--- src/rtl/run_length_reporter.sv ---
// Measures the length of every high run on a detector output and queues each
// completed length in a small FWFT FIFO drained over a valid/ready handshake.
module run_length_reporter #(
    parameter int CNT_W = 8,
    parameter int AW    = 2
) (
    input  logic             CLK,
    input  logic             reset_n,
    input  logic             det_in,
    output logic [CNT_W-1:0] len_data,
    output logic             len_valid,
    input  logic             len_ready,
    output logic [AW:0]      fifo_count,
    output logic             overflow
);

    localparam int               DEPTH     = 2**AW;
    localparam logic [CNT_W-1:0] CNT_ONE   = CNT_W'(1'b1);
    localparam logic [CNT_W-1:0] CNT_MAX   = {CNT_W{1'b1}};
    localparam logic [AW-1:0]    PTR_ONE   = AW'(1'b1);
    localparam logic [AW:0]      FCNT_ONE  = (AW+1)'(1'b1);
    localparam logic [AW:0]      FCNT_FULL = (AW+1)'(DEPTH);

    logic             det_d_r;
    logic [CNT_W-1:0] run_cnt_r;
    logic [CNT_W-1:0] mem_r [DEPTH];
    logic [AW-1:0]    rd_ptr_r;
    logic [AW-1:0]    wr_ptr_r;
    logic [AW:0]      count_r;
    logic             overflow_r;

    logic push_s;
    logic pop_s;
    logic full_s;
    logic wr_en_s;
    logic drop_s;

    // Length counter clamps at all-ones instead of wrapping.
    function automatic logic [CNT_W-1:0] sat_inc(input logic [CNT_W-1:0] v);
        if (v == CNT_MAX) begin
            sat_inc = v;
        end else begin
            sat_inc = v + CNT_ONE;
        end
    endfunction

    // Handshake and push/drop decisions for the current edge.
    always_comb begin
        push_s  = 1'b0;
        pop_s   = 1'b0;
        full_s  = 1'b0;
        wr_en_s = 1'b0;
        drop_s  = 1'b0;
        push_s  = det_d_r & ~det_in;
        pop_s   = len_valid & len_ready;
        full_s  = (count_r == FCNT_FULL);
        // A full FIFO still accepts a push when the head leaves in the same cycle.
        wr_en_s = push_s & (~full_s | pop_s);
        drop_s  = push_s & full_s & ~pop_s;
    end

    // Run tracking, FIFO storage and sticky overflow.
    always_ff @(posedge CLK) begin
        if (!reset_n) begin
            det_d_r    <= 1'b0;
            run_cnt_r  <= '0;
            rd_ptr_r   <= '0;
            wr_ptr_r   <= '0;
            count_r    <= '0;
            overflow_r <= 1'b0;
            for (int i = 0; i < DEPTH; i++) begin
                mem_r[i] <= '0;
            end
        end else begin
            det_d_r <= det_in;
            if (det_in) begin
                if (det_d_r) begin
                    run_cnt_r <= sat_inc(run_cnt_r);
                end else begin
                    run_cnt_r <= CNT_ONE;
                end
            end else begin
                run_cnt_r <= run_cnt_r;
            end

            if (wr_en_s) begin
                mem_r[wr_ptr_r] <= run_cnt_r;
                wr_ptr_r        <= wr_ptr_r + PTR_ONE;
            end else begin
                wr_ptr_r <= wr_ptr_r;
            end

            if (pop_s) begin
                rd_ptr_r <= rd_ptr_r + PTR_ONE;
            end else begin
                rd_ptr_r <= rd_ptr_r;
            end

            case ({wr_en_s, pop_s})
                2'b10:   count_r <= count_r + FCNT_ONE;
                2'b01:   count_r <= count_r - FCNT_ONE;
                default: count_r <= count_r;
            endcase

            if (drop_s) begin
                overflow_r <= 1'b1;
            end else begin
                overflow_r <= overflow_r;
            end
        end
    end

    assign len_data   = mem_r[rd_ptr_r];
    assign len_valid  = (count_r != '0);
    assign fifo_count = count_r;
    assign overflow   = overflow_r;

endmodule

--- config.mk ---
export PLATFORM = ihp-sg13g2
export DESIGN_NAME = run_length_reporter
export DESIGN_NICKNAME = d
export VERILOG_FILES = /design/src/rtl/run_length_reporter.sv
export SDC_FILE = /design/constraint.sdc
export NUM_CORES = 1
export LEC_CHECK = 0
export ABC_AREA = 1
export BUFFER_PORTS_ARGS = -buffer_cell sg13g2_buf_2
export CAP_MARGIN = 40
export CORE_ASPECT_RATIO = 1.2
export CORE_MARGIN = 25
export CORE_UTILIZATION = 40
export CTS_CLUSTER_SIZE = 5
export DETAILED_ROUTE_END_ITERATION = 8
export PLACE_DENSITY_LB_ADDON = 0.15
export SLEW_MARGIN = 20
export SYNTH_ARGS = -nofsm -noshare
export SYNTH_HDL_FRONTEND = slang
export SYNTH_SLANG_ARGS = --single-unit
--- constraint.sdc ---
create_clock -name CLK -period 2.65 [get_ports CLK]
set_input_delay 0.3975 -clock CLK [delete_from_list [all_inputs] [get_ports CLK]]
set_output_delay 0.3975 -clock CLK [all_outputs]
set_load 0.02 [all_outputs]
== Word level (Yosys, flattened, before mapping) ==
Memory sizes are Yosys's and may differ from the RTL's. A register that Yosys moved wholly into a read port is not among the register bits.
Cells that the tools add are included.

* Reduce and logical (&&, ||, !) cells: 4
* Mux-type cells: 12
* Equal/unequal tests: 5
* Bitwise gates (word level): 9
* Add/sub/neg operators: 5

{| class="wikitable"
|+ Operator list
! operator !! count
|-
| $mux W8 || 3
|-
| $add A8 B1 Y8 const B || 1
|-
| $eq A8 B8 Y1 const B || 1
|-
| $reduce_or A8 Y1 || 1
|-
| $mux W2 || 3
|-
| $pmux W3 S2 || 1
|-
| $and A1 B1 Y1 || 5
|-
| $mux W1 || 5
|-
| $add A2 B1 Y2 const B || 2
|-
| $add A3 B1 Y3 const B || 1
|-
| $eq A3 B3 Y1 const B || 1
|-
| $not A1 Y1 || 3
|-
| $reduce_bool A3 Y1 || 1
|-
| $sub A3 B1 Y3 const B || 1
|-
| $eq A2 B1 Y1 const B || 1
|-
| $eq A2 B2 Y1 const B || 1
|-
| $ne A2 B2 Y1 const B || 1
|-
| $reduce_and A2 Y1 || 1
|-
| $reduce_bool A2 Y1 || 1
|-
| $or A1 B1 Y1 || 1
|}

* Output and inout bits: 13
* Memories: 1
* Word-level logic and storage cells: 42
* Bits in registers: 17
* Memory bits (writable): 32

{| class="wikitable"
|+ Memory list
! name !! words !! width !! read ports !! clocked after memory_dff !! wr ports !! line !! source
|-
| mem_r || 4 || 8 || 1 || 1 || 4 || 26 || <nowiki>logic [CNT_W-1:0] mem_r [DEPTH];</nowiki>
|}

== Logic depth before layout (Yosys ltp) ==
Gate-level depths: netlist (run 1).

* Depth after elaboration: 9
* Gate-level depth with buffers: 9

== Least setup slack after synthesis (run 1) ==
No wires, ideal clock.

* Kind: input port to flip-flop
* Start point: input port det_in
* End point: memory mem_r[0][0]
* Arrival: 1.154 ns
* Cell stages on the path: 9
* Path slack: 1.377 ns
* Buffers on the path: 1
* Cells stage by stage: buf_16 inv_8 nand2_2 a21oi_2 nand2_2 nor3_2 nor2_2 nand2_1 nand2_1

{| class="wikitable"
|+ RTL lines
! item !! line !! source
|-
| start, declared || 9 || <nowiki>input logic det_in,</nowiki>
|-
| end, declared || 26 ||
|}

==> results by group, run 1 <==
Floorplan
  – Tap Count: 0
  – # rows: 30
  – Die area: about 0.025 mm2
  – IO Pins: 17
  – Core box area: between 0.01 and 0.015 mm2
  – Initial Utilization: a little over two fifths
  – DIE WIDTH: about 150 um
  – Die height: 167 um

Min path
  – Worst Hold Class: flop to flop

GRT
  – Initial antenna violation count: 0
  – Largest net degree at the start of global routing: 9
  – Total track usage: under 10%
  – Vias in the first global route: between 2000 and 2500
  – Total congestion overflow: 0
  – First-pass GRT wire length: about 14000 um

STA
  – Max Slew Vio Count: 0
  – Maximum operating frequency: about 610 MHz
  – Final setup viols: 0
  – Clock Skew: 7.91 ps
  – Relative slew slack: 84.2%
  – Max-fanout violation count: 0
  – Crit share post-route: between 60 and 70%
  – RSZ-0062 raised after global routing: false
  – Final Hold Fails: 0
  – Tmin final: roughly 1600 ps
  – Tightest Pin Transition: about 400 ps
  – Setup TNS: 0 ps

Setup path
  – Required time worst endpoint: between 2000 and 2500 ps
  – CP Data Arrival Time: 1240 ps
  – Startpoint types: flop
  – Kind of critical path: flop to output port
  – CP Max Fanout: 8
  – Crit path capture type: output port

Route
  – Final ANT Viol Nets: 0
  – Wire per inst: 22.2 um
  – Starting DRT DRC Count: ~130
  – DR pass1 iterations: 4
  – Vias per cell: 5.37
  – Drc violations: 0
  – WL final: roughly 8700 um
  – Vias: about 2100

Place
  – Placed insts: 376
  – Gpl congestion: a little under 0.5
  – Port Buf Inserts: 16
  – Hpwl dp: around 6700 um

Synthesis
  – Synth warn: 1
  – Cells after synthesis: about 310
  – Sequential area share after synthesis: 54.6%
  – Post-synth cell types: 22
  – Register bit total from synthesis: 51
  – Cell Area, Synth: between 0.004 and 0.005 mm2
  – Post-Syn Area per Cell: between 10 and 15 um2

Status
  – Status: finished clean

Final layout
  – Fillers: roughly 700
  – Area of the multi-input gates: approximately 0.0018 mm2
  – Proportion of layout cells with a drive suffix above 1: 9.23%
  – Final net count: between 300 and 400
  – Reg area: between 0.002 and 0.0025 mm2
  – Non-filler instance count after layout: 390
  – Number of diodes: 0
  – Layout area overhead: 14.5%

Pwr
  – PwrDens: 305 mW/mm2
  – Leakage: about 0.37 uW
  – VDD IR-drop max: 0.00260 V

Clocking
  – Sinks on the clock net: approximately 50
  – Clock Path Buffers: 2
  – Total clock buffers created by CTS: 9
  – Hold-fix buffers, CTS: 0
  – Clk pin slew, worst setup/hold paths: 50 ps
  – Post-CTS Setup Bufs: 0
  – H-tree levels: 3
  – # resized after CTS: 0
  – Clock root buffer: buf_4
  – CTS tree: built
  – Worst-Skew Late Latency: roughly 240 ps

Flow run
  – Max-Cap Viols: 0
-- worst max-delay path, cell delays in order (launching register included) --
cell	delay, ps
dfrbpq_1	240
inv_1	110
buf_1	140
buf_1	190
nand2_1	100
a22oi_1	100
buf_2	120
-- power by group --
part / switching [uW] / internal [uW]
clock: 170 / 131
combinational: 133 / 59.8
sequential: 22.5 / 1080
-- path summary, 6_finish.rpt --
path / to / depth (start not counted) / startpoint / slack, ps
setup reg to reg: mem_r[3][5] / 8 / det_d_r / 1330
hold reg to reg: mem_r[2][5] / 2 / mem_r[2][5] / 290
hold / removal: mem_r[2][5] / 2 / mem_r[2][5] / 290
setup / recovery: len_data[2] / 6 / flop / 1020
-- layout make-up --
| type | count | share of cell area (%) |
|---|---|---|
| Timing Repair Buffer | 28 | 4.43 |
| Clock inverter | 5 | 0.520 |
| Tie cell | 51 | 7.07 |
| Sequential cell | 51 | 47.7 |
| Inverter | 30 | 3.36 |
| Multi-Input combinational cell | 216 | 34.4 |
| Clock buffer | 9 | 2.49 |
-- cells in the mapped netlist --
cell	instances	area share, %
a21oi_1	38	7.5
a21oi_2	1	0.32
a22oi_1	8	1.9
and3_1	1	0.28
buf_1	6	0.95
buf_16	1	0.99
dfrbpq_1	51	55
inv_1	29	3.5
inv_8	1	0.40
mux2_1	1	0.40
nand2_1	100	16
nand2_2	3	0.71
nand2b_1	2	0.40
nand3_1	12	2.4
nand4_1	2	0.48
nor2_1	24	3.8
nor2_2	3	0.71
nor2b_1	2	0.40
nor3_1	2	0.40
nor3_2	3	1.1
o21ai_1	14	2.8
tiehi	1	0.16
-- state kept, by name (all words and copies together), names as in the netlist, named ones only --
signal      flops
run_cnt_r       8
overflow        1
wr_ptr_r        2
mem_r          32
rd_ptr_r        2
fifo_count      3
det_d_r         1
-- kinds of logic (layout without fill, tap and decap cells) --
kind of cell,Yosys count,in the layout,share of synthesized area [%]
other cells,1,51,0.159
buf+inv,37,72,5.79
compound gates,61,61,12.5
mux,1,1,0.397
flops,51,51,54.6
simple gates,154,154,26.5
-- per-stage QoR --
stage / total power, uW / setup slack [ps] / hold slack (ps) / area, um2 / utilization, %
final: 1600 / 1020 / 293 / 5240 / 47.6
after detailed placement: 1310 / 1100 / 281 / 5080 / 46.2
after CTS: 1610 / 985 / 296 / 5240 / 47.6
after floorplan: 1240 / 1380 / 266 / 4940 / -
after global placement: 1310 / 1110 / 276 / 5080 / 46.2
after global routing: 1670 / 835 / 307 / 5240 / 47.6
-- per-layer routing --
layer | global-route usage, % | wire length (um) | vias up | share of wire (%)
Metal5 | 0 | 0 | - | 0
Metal4 | 0 | 171 | 0 | 2.0
Metal3 | 7.22 | 3600 | 28 | 42
Metal2 | 14.0 | 4890 | 920 | 56
Metal1 | - | - | 1145 | -
-- layout by cell type, fill, tap and decap left out --
cell / count
o21ai_1: 14
inv_1: 34
inv_8: 1
and3_1: 1
mux2_1: 1
buf_4: 9
buf_2: 16
nand3_1: 12
nand2b_1: 2
a21oi_2: 1
nor3_1: 2
a21oi_1: 38
a22oi_1: 8
nand2_1: 100
nor2_1: 24
nor3_2: 3
nand4_1: 2
nand2_2: 3
buf_1: 12
dfrbpq_1: 51
tiehi: 51
nor2_2: 3
nor2b_1: 2
Power figures use the tool's default switching activity.
==> inputs of run 2 (changes only) <==
==> constraint.sdc (replaced) <==
create_clock -name CLK -period 1.4 [get_ports CLK]
set_input_delay 0.21 -clock CLK [delete_from_list [all_inputs] [get_ports CLK]]
set_output_delay 0.21 -clock CLK [all_outputs]
set_load 0.02 [all_outputs]
==> results by group, run 2 (synthesis results as in run 1) <==
Clocking
  – Clock root buffer: buf_4
  – H-tree levels: 3
  – Clk pin slew, worst setup/hold paths: roughly 50 ps
  – Sinks on the clock net: around 50
  – Clock Path Buffers: 2
  – Worst-Skew Late Latency: ~240 ps
  – Total clock buffers created by CTS: 9
  – CTS tree: built

Final layout
  – Commonest non-fill, non-tap cell in the layout: nand2_1
  – Most frequent cells in the layout: nand2_1, dfrbpq_1, tiehi
  – Final net count: between 300 and 400
  – Fillers: 667
  – Most flops, register: mem_r
  – Max reg flops: 32
  – Final core occ: ~48%
  – Proportion of layout cells with a drive suffix above 1: 10.4%
  – Layout area overhead: 15.5%
  – Reg area: 0.00250 mm2
  – Area of the multi-input gates: between 0.0015 and 0.002 mm2
  – Number of diodes: 0

Setup path
  – R2r worst-path depth: 7
  – Family with the most delay on the worst path: buffers and inverters
  – CP Data Arrival Time: around 1000 ps
  – Worst path max stage delay: about 250 ps
  – R2r endpoint: run_cnt_r[0]
  – Crit path capture type: output port
  – Startpoint types: flop
  – Crit path depth: 5
  – Worst setup path end: len_data[7]
  – Kind of critical path: flop to output port
  – Crit-path cells: inv_2, buf_1, nand2_1, a22oi_1, buf_2
  – R2R Path Start: run_cnt_r[0]
  – Flop2flop setup slack: 210 ps
  – Worst Path Buf+Inv: 3
  – Critical path's slowest cell: dfrbpq_1
  – CP Max Fanout: 7
  – Required time worst endpoint: between 1000 and 1500 ps

STA
  – Final Hold Fails: 0
  – Fin Hold WS: around 170 ps
  – Tightest Pin Transition: between 200 and 250 ps
  – Relative slew slack: between 90 and 100%
  – Clock Skew: 7.18 ps
  – Max-fanout violation count: 0
  – Crit share post-route: approximately nine tenths
  – RSZ-0062 raised after global routing: false
  – Setup TNS: 0 ps
  – Worst setup margin: 161 ps
  – Final setup viols: 0
  – Max Slew Vio Count: 0
  – Tmin final: approximately 1200 ps
  – Maximum operating frequency: approximately 800 MHz

Route
  – Routed length on Metal2: 4400 um
  – Starting DRT DRC Count: 98
  – Metal4 routed WL: 85 um
  – Vias: around 2100
  – Metal3 WL post-DR: ~3600 um
  – Wire per inst: 20.4 um
  – DR pass1 iterations: 4
  – Drc violations: 0
  – Vias per cell: approximately 5.3
  – Final ANT Viol Nets: 0
  – WL final: about 8000 um

Pwr
  – Sw Share: 20.1%
  – PwrDens: 572 mW/mm2
  – Clk pwr share: a little under a fifth
  – Combinational Power Share: 11.7%
  – Sequential Power Share: around 69%
  – Tot Pwr: between 3000 and 4000 uW
  – NetSw: 608 uW
  – Leakage: ~0.37 uW
  – Pint: roughly 2400 uW
  – VDD IR-drop max: 0.00562 V

Floorplan
  – Initial Utilization: a little over two fifths
  – # rows: 30
  – Core box area: about 0.011 mm2
  – DIE WIDTH: roughly 150 um
  – Die height: 167 um
  – Tap Count: 0
  – Die area: between 0.02 and 0.025 mm2
  – IO Pins: 17

GRT
  – Vias in the first global route: about 2200
  – Total track usage: 4.72%
  – Largest net degree at the start of global routing: 9
  – Initial antenna violation count: 0
  – First-pass GRT wire length: between 10000 and 15000 um
  – Total congestion overflow: 0

Place
  – Worst slack at placement: 143 ps
  – Gpl congestion: around 0.48
  – Port Buf Inserts: 16
  – Hpwl dp: between 6000 and 7000 um

Status
  – Status: finished clean

Min path
  – Worst Hold Class: primary input to flop

Flow run
  – Max-Cap Viols: 0
==> run 2: routing by layer <==
metal	up-vias	GRT usage (%)	part of all wire (%)
Metal1	1151	-	-
Metal2	934	11.7	55
Metal3	22	7.59	44
Metal4	0	0	1.1
Metal5	-	0	0
==> run 2: repair_timing <==
action                     4_1_cts  5_1_grt
gates resized for setup          0        2
setup endpoints to repair        0       11
hold buffers                     0        0
setup buffers                    0        1
==> run 2: worst min-delay path by stage <==
stage	start	endpoint	slack, ps	cells after the start
after floorplan	mem_r[0][2]	mem_r[0][2]	270	2
after global placement	mem_r[2][7]	mem_r[2][7]	280	2
after detailed placement	mem_r[2][2]	mem_r[2][2]	280	2
after CTS	reset_n	wr_ptr_r[0]	160	3
after global routing	reset_n	wr_ptr_r[0]	160	3
final	reset_n	wr_ptr_r[0]	170	3
==> run 2: area by class of cell <==
cell class                 count  share of cell area (%)
sequential                    51                    47.3
tie                           51                    7.01
inverter                      30                    3.37
clock inverter                 5                   0.515
clock buffer                   9                    2.47
multi-input combinational    216                    34.1
timing repair buffer          32                    5.19
==> run 2: metrics by stage <==
stage               cells  area, um2
finish                394       5280
global route          394       5280
CTS                   393       5260
detailed placement    379       5110
global placement      379       5110
floorplan             355       4940
==> run 2: power groups by stage <==
stage	combinational [uW]	clock, uW	sequential (uW)
2_1_floorplan	237	0	2110
3_3_place_gp	354	0	2120
3_5_place_dp	357	0	2120
4_1_cts	359	599	2090
5_1_grt	405	656	2090
6_report	355	574	2090
==> run 2: tightest hold or removal path: stages <==
cell and delay (ps):
buf_2 90, nand2_1 50, nor2_1 30
==> inputs of run 3 (changes only) <==
--- a/config.mk
+++ b/config.mk
@@ -14,6 +14,7 @@
 export CTS_CLUSTER_SIZE = 5
 export DETAILED_ROUTE_END_ITERATION = 8
 export PLACE_DENSITY_LB_ADDON = 0.15
+export RECOVER_POWER = 25
 export SLEW_MARGIN = 20
 export SYNTH_ARGS = -nofsm -noshare
 export SYNTH_HDL_FRONTEND = slang
==> constraint.sdc (replaced) <==
create_clock -name CLK -period 1.09 [get_ports CLK]
set_input_delay 0.1635 -clock CLK [delete_from_list [all_inputs] [get_ports CLK]]
set_output_delay 0.1635 -clock CLK [all_outputs]
set_load 0.02 [all_outputs]
==> results by group, run 3 (synthesis results as in run 1) <==
Route
  – Final ANT Viol Nets: 0
  – WL final: approximately 8000 um
  – Wire per inst: roughly 20 um
  – Drc violations: 0
  – DR pass1 iterations: 4
  – Starting DRT DRC Count: 94
  – Vias per cell: just over 5
  – Vias: ~2200

GRT
  – Vias in the first global route: roughly 2100
  – First-pass GRT wire length: around 13000 um
  – Total congestion overflow: 0
  – Total track usage: approximately 4.8%
  – Largest net degree at the start of global routing: 9
  – Initial antenna violation count: 0

STA
  – Worst setup margin: 43.1 ps
  – Fin Hold WS: ~140 ps
  – RSZ-0062 raised after global routing: true
  – Tightest Pin Transition: 175 ps
  – Maximum operating frequency: 955 MHz
  – Max Slew Vio Count: 0
  – Max-fanout violation count: 0
  – Crit share post-route: between 90 and 100%
  – Final setup viols: 0
  – Setup TNS: 0 ps
  – Final Hold Fails: 0
  – Relative slew slack: around 93%
  – Clock Skew: about 9.4 ps
  – Tmin final: approximately 1000 ps

Setup path
  – Startpoint types: flop
  – Critical path's slowest cell: dfrbpq_2
  – CP Max Fanout: 4
  – Required time worst endpoint: slightly above 900 ps
  – Crit path capture type: output port
  – R2r worst-path depth: 8
  – Crit path depth: 4
  – Kind of critical path: flop to output port
  – Worst Path Buf+Inv: 2
  – Top cell by count, worst path: buf_2
  – R2R Path Start: fifo_count[1]
  – Family with the most delay on the worst path: flip-flops
  – CP Data Arrival Time: 880 ps
  – Crit-path cells: buf_2, a21oi_1, a22oi_1, buf_2
  – Worst path max stage delay: ~240 ps

Final layout
  – Number of diodes: 0
  – Most flops, register: mem_r
  – Proportion of layout cells with a drive suffix above 1: ~16%
  – Final net count: about 420
  – Fin area: ~0.0056 mm2
  – Most frequent cells in the layout: nand2_1, tiehi, dfrbpq_1
  – Layout area overhead: 22.9%
  – Max reg flops: 32
  – Commonest non-fill, non-tap cell in the layout: nand2_1

Status
  – Status: finished clean

Place
  – Hpwl dp: about 6300 um
  – Gpl congestion: about 0.49
  – Port Buf Inserts: 16
  – Worst slack at placement: ~19 ps
  – DP Area: about 0.0053 mm2

Floorplan
  – Initial Utilization: a little over two fifths
  – Core box area: between 0.01 and 0.015 mm2
  – DIE WIDTH: ~150 um
  – Die height: roughly 170 um
  – # rows: 30
  – Die area: 0.0247 mm2
  – Tap Count: 0
  – IO Pins: 17

Pwr
  – VDD IR-drop max: ~0.0064 V
  – PwrDens: 715 mW/mm2
  – Leakage: between 0.3 and 0.4 uW

Clocking
  – Sinks on the clock net: just over 50
  – Total clock buffers created by CTS: 9
  – Clock root buffer: buf_4
  – H-tree levels: 3
  – CTS tree: built
  – Clock Path Buffers: 2
  – Worst-Skew Late Latency: 250 ps
  – Clk pin slew, worst setup/hold paths: around 50 ps
  – Hold-fix buffers, CTS: 0

Min path
  – Min-Delay Path Depth: 3
  – Hold Startpoint: reset_n
  – Worst Hold Class: primary input to flop

Flow run
  – Max-Cap Viols: 0
==> run 3: cell count changes in the layout (fill, tap and decap cells not counted), sizes merged <==
cell,delta
buf,+23
==> run 3: metrics by stage <==
stage          cells  total power, uW  utilization [%]
3_5_place_dp     394             3210             48.0
5_1_grt          417             4200             51.1
2_1_floorplan    355             3030                -
6_report         417             4020             51.1
4_1_cts          410             4010             49.8
3_3_place_gp     394             3210             48.0
==> run 3: routing by layer <==
metal | vias up | wire [um] | global-route usage [%]
Metal1 | 1198 | - | -
Metal2 | 942 | 4290 | 11.4
Metal3 | 26 | 3780 | 7.97
Metal4 | 0 | 143 | 0
Metal5 | - | 0 | 0
==> run 3: worst min-delay path, cell delays in order <==
cell	delay (ps)
buf_1	110
nand2_1	60
nor2_1	30
==> run 3: repair_timing <==
item / CTS / global route
setup buffers: 0 / 7
endpoints found under the hold margin: 0 / 0
pin swaps: 0 / 9
gates cloned: 0 / 0
endpoints found under the setup margin: 8 / 47
resized for setup: 8 / 26
==> run 3: power breakdown <==
group,total (uW),switching [uW],internal (uW)
clock network,769,430,339
logic,568,348,221
registers,2680,47.7,2630
==> run 3: final cells by class <==
cell class,instances,area [um2]
sequential,51,2500
clock buffer,11,145
timing repair buffer,53,532
clock inverter,5,27.2
tie,51,370
fill,666,5370
inverter,30,187
multi-input combinational,216,1860
==> run 3: path summary, 6_finish.rpt <==
| path | to | slack, ps |
|---|---|---|
| hold / removal | run_cnt_r[2] | 140 |
| setup reg to reg | mem_r[2][7] | 50 |
| hold reg to reg | mem_r[2][5] | 290 |
| setup / recovery | len_data[0] | 40 |
